<file path="src/rtl/cpu_pkg.sv">
// Shared CPU definitions: register-file geometry and the dump FSM state
// encoding used by the register-file read-out engine.
package cpu_pkg;

    localparam int REG_ADDR_W = 5;
    localparam int REG_DATA_W = 32;
    localparam int NUM_REGS   = 32;

    // Dump engine state encoding (also visible on the debug state port).
    typedef enum logic [1:0] {
        DUMP_IDLE = 2'd0,
        DUMP_WAIT = 2'd1,
        DUMP_SEND = 2'd2
    } dump_state_e;

    // Width of a down-counter that must hold the value read_wait.
    function automatic int wait_ctr_width(input int read_wait);
        return (read_wait < 2) ? 1 : $clog2(read_wait + 1);
    endfunction

endpackage

</file>
<file path="src/rtl/dump_addr_ctr.sv">
// Loadable wrap-around register address counter. Latches the last address
// of the range on load and keeps a registered flag telling whether the
// current address is that last address, so the FSM never needs a wide
// compare on its own decision path.
module dump_addr_ctr
    import cpu_pkg::*;
#(
    parameter int ADDR_W = REG_ADDR_W
) (
    input  logic              clk_i,
    input  logic              rst_ni,
    input  logic              load_i,
    input  logic [ADDR_W-1:0] first_addr_i,
    input  logic [ADDR_W-1:0] last_addr_i,
    input  logic              inc_i,
    output logic [ADDR_W-1:0] addr_o,
    output logic              is_last_o
);

    logic [ADDR_W-1:0] addr_q, addr_d;
    logic [ADDR_W-1:0] last_q, last_d;
    logic              is_last_q, is_last_d;

    // Next address: load the range start, or step by one with natural wrap.
    always_comb begin
        addr_d    = addr_q;
        last_d    = last_q;
        is_last_d = is_last_q;
        if (load_i) begin
            addr_d    = first_addr_i;
            last_d    = last_addr_i;
            is_last_d = (first_addr_i == last_addr_i);
        end else if (inc_i) begin
            addr_d    = addr_q + ADDR_W'(1);
            is_last_d = (addr_d == last_q);
        end
    end

    // Address, latched range end and last-address flag registers.
    always_ff @(posedge clk_i or negedge rst_ni) begin
        if (!rst_ni) begin
            addr_q    <= '0;
            last_q    <= '0;
            is_last_q <= 1'b0;
        end else begin
            addr_q    <= addr_d;
            last_q    <= last_d;
            is_last_q <= is_last_d;
        end
    end

    assign addr_o    = addr_q;
    assign is_last_o = is_last_q;

endmodule

</file>
<file path="src/rtl/regfile_dump_reader.sv">
// Register-file dump engine. On START it walks FIRST_ADDR..LAST_ADDR
// (wrapping 31 -> 0) through one read port, waits READ_WAIT cycles for the
// asynchronous read path to settle, captures each word and presents it as
// an (address, data) pair. HOLD_WRITES stays high for the whole walk so the
// CPU cannot change the register file underneath the snapshot.
//
// Handshake: DUMP_ADDR/DUMP_DATA are valid while DUMP_VALID is high and hold
// stable until a rising edge sees DUMP_VALID && DUMP_READY; that edge is the
// transfer. DUMP_VALID never drops without a transfer except on reset, and
// DUMP_READY has no effect while DUMP_VALID is low.
module regfile_dump_reader
    import cpu_pkg::*;
#(
    parameter int ADDR_W    = REG_ADDR_W,
    parameter int DATA_W    = REG_DATA_W,
    parameter int READ_WAIT = 1
) (
    input  logic              CLK,
    input  logic              RESET,
    input  logic              START,
    input  logic [ADDR_W-1:0] FIRST_ADDR,
    input  logic [ADDR_W-1:0] LAST_ADDR,
    output logic [ADDR_W-1:0] RF_ADDR,
    input  logic [DATA_W-1:0] RF_DATA,
    output logic [ADDR_W-1:0] DUMP_ADDR,
    output logic [DATA_W-1:0] DUMP_DATA,
    output logic              DUMP_VALID,
    input  logic              DUMP_READY,
    output logic              BUSY,
    output logic              HOLD_WRITES,
    output logic              DONE,
    output logic [1:0]        DBG_STATE
);

    localparam int              CNT_W     = wait_ctr_width(READ_WAIT);
    localparam logic [CNT_W-1:0] WAIT_LOAD = CNT_W'(READ_WAIT);

    dump_state_e       state_q;
    logic [CNT_W-1:0]  cnt_q;
    logic [ADDR_W-1:0] dump_addr_q;
    logic [DATA_W-1:0] dump_data_q;
    logic              dump_valid_q;
    logic              busy_q;
    logic              done_q;

    logic              ctr_load;
    logic              ctr_inc;
    logic              is_last;
    logic [ADDR_W-1:0] rf_addr;

    // Range is loaded only when a START is accepted; the address steps only
    // on a transfer that is not the final word.
    assign ctr_load = (state_q == DUMP_IDLE) && START;
    assign ctr_inc  = (state_q == DUMP_SEND) && DUMP_READY && !is_last;

    dump_addr_ctr #(
        .ADDR_W(ADDR_W)
    ) u_addr_ctr (
        .clk_i        (CLK),
        .rst_ni       (RESET),
        .load_i       (ctr_load),
        .first_addr_i (FIRST_ADDR),
        .last_addr_i  (LAST_ADDR),
        .inc_i        (ctr_inc),
        .addr_o       (rf_addr),
        .is_last_o    (is_last)
    );

    // Dump FSM: IDLE -> WAIT (read settles) -> SEND (handshake) -> WAIT/IDLE.
    always_ff @(posedge CLK or negedge RESET) begin
        if (!RESET) begin
            state_q      <= DUMP_IDLE;
            cnt_q        <= '0;
            dump_addr_q  <= '0;
            dump_data_q  <= '0;
            dump_valid_q <= 1'b0;
            busy_q       <= 1'b0;
            done_q       <= 1'b0;
        end else begin
            done_q <= 1'b0;
            case (state_q)
                DUMP_IDLE: begin
                    if (START) begin
                        cnt_q   <= WAIT_LOAD;
                        busy_q  <= 1'b1;
                        state_q <= DUMP_WAIT;
                    end
                end
                DUMP_WAIT: begin
                    if (cnt_q != '0) begin
                        cnt_q <= cnt_q - CNT_W'(1);
                    end else begin
                        dump_data_q  <= RF_DATA;
                        dump_addr_q  <= rf_addr;
                        dump_valid_q <= 1'b1;
                        state_q      <= DUMP_SEND;
                    end
                end
                DUMP_SEND: begin
                    if (DUMP_READY) begin
                        dump_valid_q <= 1'b0;
                        if (is_last) begin
                            busy_q  <= 1'b0;
                            done_q  <= 1'b1;
                            state_q <= DUMP_IDLE;
                        end else begin
                            cnt_q   <= WAIT_LOAD;
                            state_q <= DUMP_WAIT;
                        end
                    end
                end
                default: begin
                    dump_valid_q <= 1'b0;
                    busy_q       <= 1'b0;
                    state_q      <= DUMP_IDLE;
                end
            endcase
        end
    end

    assign RF_ADDR     = rf_addr;
    assign DUMP_ADDR   = dump_addr_q;
    assign DUMP_DATA   = dump_data_q;
    assign DUMP_VALID  = dump_valid_q;
    assign BUSY        = busy_q;
    assign HOLD_WRITES = (state_q != DUMP_IDLE);
    assign DONE        = done_q;
    assign DBG_STATE   = state_q;

endmodule

</file>
<file path="config.mk">
export PLATFORM = asap7
export DESIGN_NAME = regfile_dump_reader
export DESIGN_NICKNAME = d
export VERILOG_FILES = /design/src/rtl/cpu_pkg.sv /design/src/rtl/dump_addr_ctr.sv /design/src/rtl/regfile_dump_reader.sv
export SDC_FILE = /design/constraint.sdc
export NUM_CORES = 1
export LEC_CHECK = 0
export ABC_AREA = 1
export BUFFER_PORTS_ARGS = -buffer_cell BUFx2_ASAP7_75t_R
export CORE_ASPECT_RATIO = 0.9
export CORE_MARGIN = 2.5
export CORE_UTILIZATION = 48
export CORNER = BC
export CTS_BUF_LIST = BUFx8_ASAP7_75t_R BUFx16f_ASAP7_75t_R
export DETAILED_ROUTE_END_ITERATION = 10
export PLACE_DENSITY_LB_ADDON = 0.08
export SETUP_SLACK_MARGIN = 50.0
export SKIP_LAST_GASP = 1
export SLEW_MARGIN = 25
export SYNTH_ARGS = -nofsm -noshare
export SYNTH_HDL_FRONTEND = slang
export SYNTH_HIERARCHICAL = 1
export SYNTH_MINIMUM_KEEP_SIZE = 0
export SYNTH_SLANG_ARGS = --single-unit
</file>
<file path="constraint.sdc">
# times in ps, capacitances in fF
create_clock -name CLK -period 180 [get_ports CLK]
set_clock_uncertainty 20 [all_clocks]
set_input_delay 45 -clock CLK [delete_from_list [all_inputs] [get_ports CLK]]
set_output_delay 45 -clock CLK [all_outputs]
set_load 1 [all_outputs]
</file>
### Yosys cells after proc, flatten, opt, wreduce, memory -nomap -nowiden

Cells that the tools add are included.

* bits in registers: 54
* input bits: 46
* output and inout port bits: 48
* logic and storage cells: 60

* $add $sub $neg: 2
* equal/unequal tests: 9
* mux-type cells: 23
* bitwise operators: 3
* reduce and logical (&&, ||, !) cells: 13

Operators with widths (number)
* $mux W1: 14
* $eq A5 B5 Y1: 2
* $mux W5: 2
* $pmux W1 S3: 3
* $ne A2 B2 Y1 const B: 4
* $reduce_and A4 Y1: 2
* $mux W2: 3
* $pmux W2 S3: 1
* $reduce_and A3 Y1: 2
* $add A5 B1 Y5 const B: 1
* $reduce_bool A2 Y1: 2
* $logic_and A1 B1 Y1: 3
* $not A1 Y1: 3
* $reduce_bool A3 Y1: 1
* $eq A2 B1 Y1 const B: 1
* $eq A2 B2 Y1 const B: 1
* $logic_not A2 Y1: 1
* $ne A2 B1 Y1 const B: 1
* $reduce_and A2 Y1: 1
* $logic_not A1 Y1: 1
* $sub A1 B1 Y1 const B: 1

### Longest topological paths before layout

Gate-level depths: netlist of run 1.

* depth in word-level cells: 5
* gate-level depth with buffers: 11
* mapped depth without buffers: 9

### Cells and area by module

Netlist of run 1, hierarchy kept.

By module, submodules not included
* regfile_dump_reader: times used 1, cells an instance 202, area each 29.452 um^2, sequential area each 16.300 um^2
* dump_addr_ctr: times used 1, cells an instance 96, area each 13.151 um^2, sequential area each 4.170 um^2

### Least setup slack after synthesis of run 1

OpenSTA, ideal clock, no wires.

* path type: reg-to-reg
* start point: register state_q[1], in the netlist DBG_STATE[1]
* end point: register u_addr_ctr.is_last_q, in the netlist u_addr_ctr/is_last_o
* setup time: 14.9 ps
* arrival time: 177.2 ps
* data required time: 145.1 ps
* path slack: -32.1 ps
* cell stages (with the launch flop): 12
* path buffers: 2
* clock period less this slack: 212.1 ps
* cells stage by stage: DFFASRHQNx1 > BUFx2 > NAND2x1 > NOR2x1 > BUFx2 > AOI21x1 > OAI21x1 > AOI21x1 > NAND2x1 > NOR2x1 > NAND2x1 > AOI21x1

* elaborated cells between the ends (all ways): 7
* classes of those cells: eq/ne: 1; mux: 1; reduce/logical: 5

RTL lines
* start: declaration: RTL line regfile_dump_reader.sv:38 `dump_state_e state_q;`
* start signal: assignment: RTL line regfile_dump_reader.sv:72 `state_q <= DUMP_IDLE;`
* start signal: assignment: RTL line regfile_dump_reader.sv:86 `state_q <= DUMP_WAIT;`
* start signal: assignment: RTL line regfile_dump_reader.sv:96 `state_q <= DUMP_SEND;`
* $logic_not A2 Y1 (*): RTL line regfile_dump_reader.sv:53 `assign ctr_load = (state_q == DUMP_IDLE) && START;`
* $logic_and A1 B1 Y1 (*): RTL line regfile_dump_reader.sv:53
* via ctr_load: RTL line regfile_dump_reader.sv:46 `logic ctr_load;`
* $mux W1 or $reduce_bool A2 Y1 (tied branches)
* end signal: assignment: RTL line dump_addr_ctr.sv:48 `is_last_q <= is_last_d;`
* end: declaration: RTL line dump_addr_ctr.sv:22 `logic is_last_q, is_last_d;`

Mark *: on every way through the listed nets, which the timed path passes. The rest lies on a longest branch.
A chain may end at the register's enable or synchronous reset.

### Final worst setup path of run 1

* start point: register state_q[0], in the netlist DBG_STATE[0]
* end point: register dump_addr_q[4], in the netlist DUMP_ADDR[4]

* cells in the longest elaborated chain, start to end: 2

Ends and longest elaborated chain
* $eq A2 B1 Y1: RTL line regfile_dump_reader.sv:81 `case (state_q)`
* $reduce_and A2 Y1 (no line)
* end signal: assignment: RTL line regfile_dump_reader.sv:94 `dump_addr_q <= rf_addr;`
* end: declaration: RTL line regfile_dump_reader.sv:40 `logic [ADDR_W-1:0] dump_addr_q;`

Every way passes these cells.

==> flow_summary.json, run 1 <==
{
  "status": "complete, but fails checks",
  "violations": "setup timing",
  "top_level_ports": 94,
  "gp_congestion": 0.534,
  "grt_pass1_wl_mm": 1.66,
  "cp.depth": 8,
  "clock.fmax_mhz": 4950,
  "n_antenna_cell": 0,
  "final_cell_count_no_fill": 633,
  "critPathLaunchType": "register",
  "yosysWarnings": 33,
  "final_area_um2": 69.3,
  "place_ws_ps": -17.2,
  "vdd_ir_drop_max_mv": 17.4,
  "criticalPathCategory": "register to register",
  "num_rows": 32,
  "clk_pin_slew_ps": 15,
  "grt_use_total": 0.0610,
  "rsz0062_at_grt": "true",
  "avgSynthCellArea_um2": 0.143,
  "relSlewSlack": 0.796,
  "drt-m2-wl_um": 417,
  "ant_nets": 0,
  "ys_seq_elements": 54,
  "yosysSeqAreaShare": 0.480,
  "clock_latency_ps": 38,
  "hold_class": "input pin to register",
  "fp.dieW_um": 14.9,
  "cts_tree": "done",
  "clock-sinks": 54,
  "clock_path_buffers": 2,
  "cp-startpoint": "DBG_STATE[0]",
  "critPathRequiredTime_ps": 184,
  "cpMaxStageDelayCell": "DFFASRHQNx1",
  "place_area_um2": 56.1,
  "route.m3.wl_um": 570,
  "drv_slew": 0,
  "syn-cell-area_um2": 42.6,
  "worst_pin_slew_ps": 65.2,
  "hold_viol": 0,
  "timing.rr.end": "DUMP_ADDR[4]",
  "r2r_slack_ps": -22,
  "cts_buffers": 5,
  "crit_chain": "BUFx3, INVx5, BUFx6f, NAND2x2, NOR2x2, BUFx12f, NOR2x1, AO21x1",
  "layout.nets": 615,
  "highest_layer": "M5",
  "arrival_ps": 206,
  "wl_m4_um": 90,
  "cts-root-buf": "BUFx8",
  "drt_iter0_drc": 67,
  "htreeDepth": 2,
  "worst_r2r_path_depth": 8,
  "initial_core_util": 0.499,
  "placeableCoreArea_um2": 85.4,
  "synthCells": 298,
  "wl_mm": 1.14,
  "syn2layout_area_growth_pct": 62.6,
  "nFillCells": 384,
  "critPathTopFamily": "buffers and inverters",
  "cap_violations": 0,
  "grt_max_degree": 35,
  "reg2reg_from": "DBG_STATE[0]",
  "period_minus_slack_ps": 202,
  "drt-vias-per-instance": 5.58,
  "setup_viol": 53,
  "p_per_area_mw_per_mm2": 53100,
  "grt_pass1_vias": 3334,
  "drc": 0,
  "max_stage_delay_ps": 45,
  "fp.dieH_um": 13.9,
  "num_vias": 3531,
  "drtPass1Iterations": 4,
  "p_leak_nw": 38.7,
  "worst-path-buf-inv": 4,
  "period_share": 1.12,
  "crit_fanout": 26,
  "setup_ws_ps": -22.1,
  "yosysUniqueCellTypes": 30,
  "drive_gt1_frac": 0.564,
  "post-dp-hpwl_um": 782,
  "die_area_um2": 208,
  "port_buffers": 93,
  "avgRoutedWirePerCell_um": 1.79,
  "critPathCapture": "DUMP_ADDR[4]",
  "dp.cells": 521,
  "critPathCaptureType": "register",
  "overflow": 0,
  "post-route-util": 0.811
}
cells by family after synthesis:
kind of cell	synth area share
flip-flops	0.480
other	0.00205
AO/OA/AOI/OAI	0.170
AND/OR/NAND/NOR	0.209
XOR/XNOR	0.0226
buffers and inverters	0.115
worst min path at each step:
| stage | depth (start not counted) | endpoint | slack [ps] | startpoint |
|---|---|---|---|---|
| 2_1_floorplan | 0 | BUSY | 8 | RESET |
| 3_3_place_gp | 3 | BUSY | 25 | BUSY |
| 3_5_place_dp | 3 | BUSY | 25 | BUSY |
| 4_1_cts | 2 | u_addr_ctr/last_q[4] | 0.06 | LAST_ADDR[4] |
| 5_1_grt | 2 | DUMP_DATA[4] | 0.2 | RF_DATA[4] |
| 6_report | 2 | DUMP_DATA[7] | 1 | RF_DATA[7] |
synth_stat cells (all sizes together):
cell | number | area share
INV | 60 | 0.065
DFFASRHQN | 54 | 0.48
NOR2 | 53 | 0.11
AO21 | 45 | 0.099
NAND2 | 21 | 0.046
BUF | 15 | 0.050
AOI21 | 10 | 0.027
OAI21 | 8 | 0.022
NAND3 | 7 | 0.029
AND2 | 5 | 0.010
AO221 | 4 | 0.014
AND3 | 3 | 0.0062
XNOR2 | 3 | 0.011
XOR2 | 3 | 0.011
OA21 | 2 | 0.0048
TIEHI | 2 | 0.0021
AND4 | 1 | 0.0024
AO22 | 1 | 0.0031
NOR3 | 1 | 0.0038
what timing repair did:
action / 4_1_cts / 5_1_grt
endpoints found under the hold margin: 34 / 8
gates resized for setup: 89 / 15
gates cloned: 2 / 1
hold buffers: 15 / 8
setup buffers: 58 / 21
pin swaps: 5 / 7
setup endpoints to repair: 102 / 102
per-layer routing:
metal  track usage  vias to the layer above
M1               -                     1393
M4          0.0243                       57
M6               0                        0
M2           0.125                     1893
M5          0.0204                        0
M3           0.126                      188
M7               0                        -
cell usage in the layout (no fill, tap or decap), types with 4 or more instances in the layout:
| master | n |
|---|---|
| BUFx3 | 128 |
| BUFx2 | 68 |
| DFFASRHQNx1 | 54 |
| TIEHIx1 | 54 |
| INVx1 | 49 |
| NOR2x2 | 35 |
| AO21x1 | 25 |
| BUFx6f | 25 |
| AO21x2 | 20 |
| NOR2x1 | 18 |
| NAND2x1 | 16 |
| AOI21x1 | 10 |
| OAI21x1 | 8 |
| BUFx8 | 6 |
| NAND2x2 | 5 |
| NAND3x1 | 5 |
| AND2x2 | 5 |
| INVx3 | 4 |
| AO221x1 | 4 |
power breakdown:
part | internal, W | switching [W]
clock network | 0.000154 | 0.000146
registers | 0.000752 | 0.000149
logic | 0.00140 | 0.00108
final cells by class:
class / count / area (um2) / area share
Clock inverter: 1 / 0.0729 / 0.00105
Inverter: 60 / 3.03 / 0.0438
Tap cell: 64 / 1.87 / 0.0269
Multi-Input combinational cell: 167 / 19.5 / 0.281
Timing Repair Buffer: 227 / 20.9 / 0.302
Clock buffer: 6 / 1.05 / 0.0152
Tie cell: 54 / 2.36 / 0.0341
Sequential cell: 54 / 20.5 / 0.296
sequential cells by signal (all words and copies together), names as in the netlist:
| signal | count |
|---|---|
| u_addr_ctr/is_last_o | 1 |
| u_addr_ctr/addr_o | 5 |
| DUMP_ADDR | 5 |
| DBG_STATE | 2 |
| BUSY | 1 |
| u_addr_ctr/last_q | 5 |
| cnt_q | 1 |
| DONE | 1 |
| DUMP_DATA | 32 |
| DUMP_VALID | 1 |
per-stage QoR:
stage / hold WS [ps] / setup TNS [ps] / power, W
6_report: 1.00 / -873 / 0.00368
5_1_grt: 0.236 / -1085 / 0.00381
4_1_cts: 0.0562 / -558 / 0.00349
3_5_place_dp: 24.6 / -574 / 0.00263
3_3_place_gp: 24.6 / -522 / 0.00261
2_1_floorplan: 8.10 / -122 / 0.00230
(Power assumes the default switching activity.)
==> run 2, diff against run 1 <==
--- a/config.mk
+++ b/config.mk
@@ -13,7 +13,7 @@
 export CORNER = BC
 export CTS_BUF_LIST = BUFx8_ASAP7_75t_R BUFx16f_ASAP7_75t_R
 export DETAILED_ROUTE_END_ITERATION = 10
-export PLACE_DENSITY_LB_ADDON = 0.08
+export PLACE_DENSITY = 0.78
 export SETUP_SLACK_MARGIN = 50.0
 export SKIP_LAST_GASP = 1
 export SLEW_MARGIN = 25
==> run 2 against run 1 <==
  * The run still ends with setup timing unresolved
  * Worst hold slack better by 0.11 ps
  * First-iteration DRC count down 36%
  * Global-route usage up 0.53 points
  * Via count up 4.6%
  * Combinational power up 2%
  * Largest cell class unchanged
==> flow_summary.json, run 2 (synthesis gave the netlist of run 1 again) <==
{
  "status": "complete, but fails checks",
  "violations": "setup timing",
  "grt_pass1_vias": 3460,
  "grt_max_degree": 31,
  "final_common_cell": "BUFx3",
  "clock_latency_ps": 38,
  "p_per_area_mw_per_mm2": 53100,
  "top_level_ports": 94,
  "placeableCoreArea_um2": 85.4,
  "drtPass1Iterations": 4,
  "num_rows": 32,
  "vdd_ir_drop_max_mv": 18.6,
  "hold_class": "input pin to register",
  "wl_mm": 1.28,
  "hold_viol": 0,
  "die_area_um2": 208,
  "criticalPathCategory": "register to register",
  "cap_violations": 0,
  "dp.cells": 523,
  "period_minus_slack_ps": 199,
  "drc": 0,
  "clock.fmax_mhz": 5040,
  "relSlewSlack": 0.744,
  "critPathRequiredTime_ps": 186,
  "critPathCaptureType": "register",
  "clock_path_buffers": 2,
  "cts_buffers": 5,
  "cts-root-buf": "BUFx8",
  "overflow": 0,
  "port_buffers": 93,
  "num_vias": 3695,
  "p_leak_nw": 39.2,
  "drt_iter0_drc": 43,
  "worst_pin_slew_ps": 81.8,
  "layout_common_cells": "126 x BUFx3, 82 x BUFx2, 54 x DFFASRHQNx1, 54 x TIEHIx1, 51 x INVx1",
  "arrival_ps": 204,
  "final_area_um2": 70.6,
  "crit_fanout": 6,
  "fp.dieH_um": 13.9,
  "drt-vias-per-instance": 5.71,
  "place_ws_ps": -17.4,
  "syn2layout_area_growth_pct": 65.8,
  "drive_gt1_frac": 0.581,
  "cts_tree": "done",
  "clk_pin_slew_ps": 16,
  "largest_reg_flops": 32,
  "worst_hold_slack_ps": 1.11,
  "post-dp-hpwl_um": 797,
  "final_cell_count_no_fill": 647,
  "ant_nets": 0,
  "setup_viol": 50,
  "fp.dieW_um": 14.9,
  "setup_tns_ps": -674,
  "grt_use_total": 0.0663,
  "setup_ws_ps": -18.5,
  "layout.nets": 628,
  "n_antenna_cell": 0,
  "rsz0062_at_grt": "true",
  "avgRoutedWirePerCell_um": 1.97,
  "gp_congestion": 0.530,
  "grt_pass1_wl_mm": 1.78,
  "place_area_um2": 56.3,
  "critPathLaunchType": "register",
  "htreeDepth": 2,
  "initial_core_util": 0.499,
  "drv_slew": 0,
  "clock-sinks": 54,
  "period_share": 1.10
}
-- run 2: cell count changes in the layout (fill, tap and decap cells not counted), moves of 2 or more --
| cell | change |
|---|---|
| BUFx12f | -2 |
| BUFx2 | +14 |
| BUFx3 | -2 |
| BUFx4f | -2 |
| BUFx6f | +3 |
| INVx1 | +2 |
| NOR2x1 | -7 |
| NOR2x2 | +9 |
-- run 2: per-stage QoR --
step | utilization | power (W)
finish | 0.827 | 0.00375
global placement | 0.659 | 0.00263
CTS | 0.789 | 0.00352
global route | 0.827 | 0.00387
detailed placement | 0.659 | 0.00266
floorplan | - | 0.00230
-- run 2: path summary, 6_finish.rpt --
check / start / to / slack, ps / depth (start not counted)
setup / recovery: DBG_STATE[0] / DUMP_DATA[7] / -19 / 8
hold / removal: RF_DATA[7] / DUMP_DATA[7] / 1 / 2
setup reg to reg: DBG_STATE[0] / DUMP_DATA[7] / -19 / 8
hold reg to reg: DUMP_VALID / DUMP_VALID / 29 / 2
max in group asynchronous: RESET / DONE / 113 / 2
min in group asynchronous: RESET / DUMP_DATA[24] / 5 / 2
-- run 2: what timing repair did --
item,in CTS,in global routing
gates cloned,5,4
hold buffers,30,3
setup endpoints to repair,102,102
setup buffers,58,16
resized for setup,82,26
endpoints found under the hold margin,30,3
pin swaps,8,28
-- run 2: power breakdown --
| part | internal [W] | leakage (nW) | switching (W) |
|---|---|---|---|
| Sequential | 0.000751 | 6.13 | 0.000155 |
| Combinational | 0.00139 | 32.1 | 0.00114 |
| Clock | 0.000140 | 0.985 | 0.000166 |
-- run 2: area by class of cell --
cell class	instances	area [um2]
sequential	54	20.5
clock inverter	3	0.496
fill	343	14.8
tie	54	2.36
inverter	60	2.99
tap	64	1.87
multi-input combinational	169	20.1
clock buffer	5	0.875
timing repair buffer	238	21.4
-- run 2: critical path, cell delays in order (launching register included) --
cell,delay [ps]
DFFASRHQNx1,44
BUFx3,19
INVx5,6
BUFx6f,11
NAND2x2,11
BUFx3,18
NOR2x2,12
BUFx2,24
AO21x2,18
-- run 2: routing by layer --
metal  GRT usage  wire length (um)  up-vias  share of wire
M7             0                 0        -              0
M6             0                 0        0              0
M5        0.0231                52        0          0.041
M4        0.0308               155       52           0.12
M3         0.135               646      258           0.51
M2         0.134               420     1963           0.33
M1             -                 -     1422              -
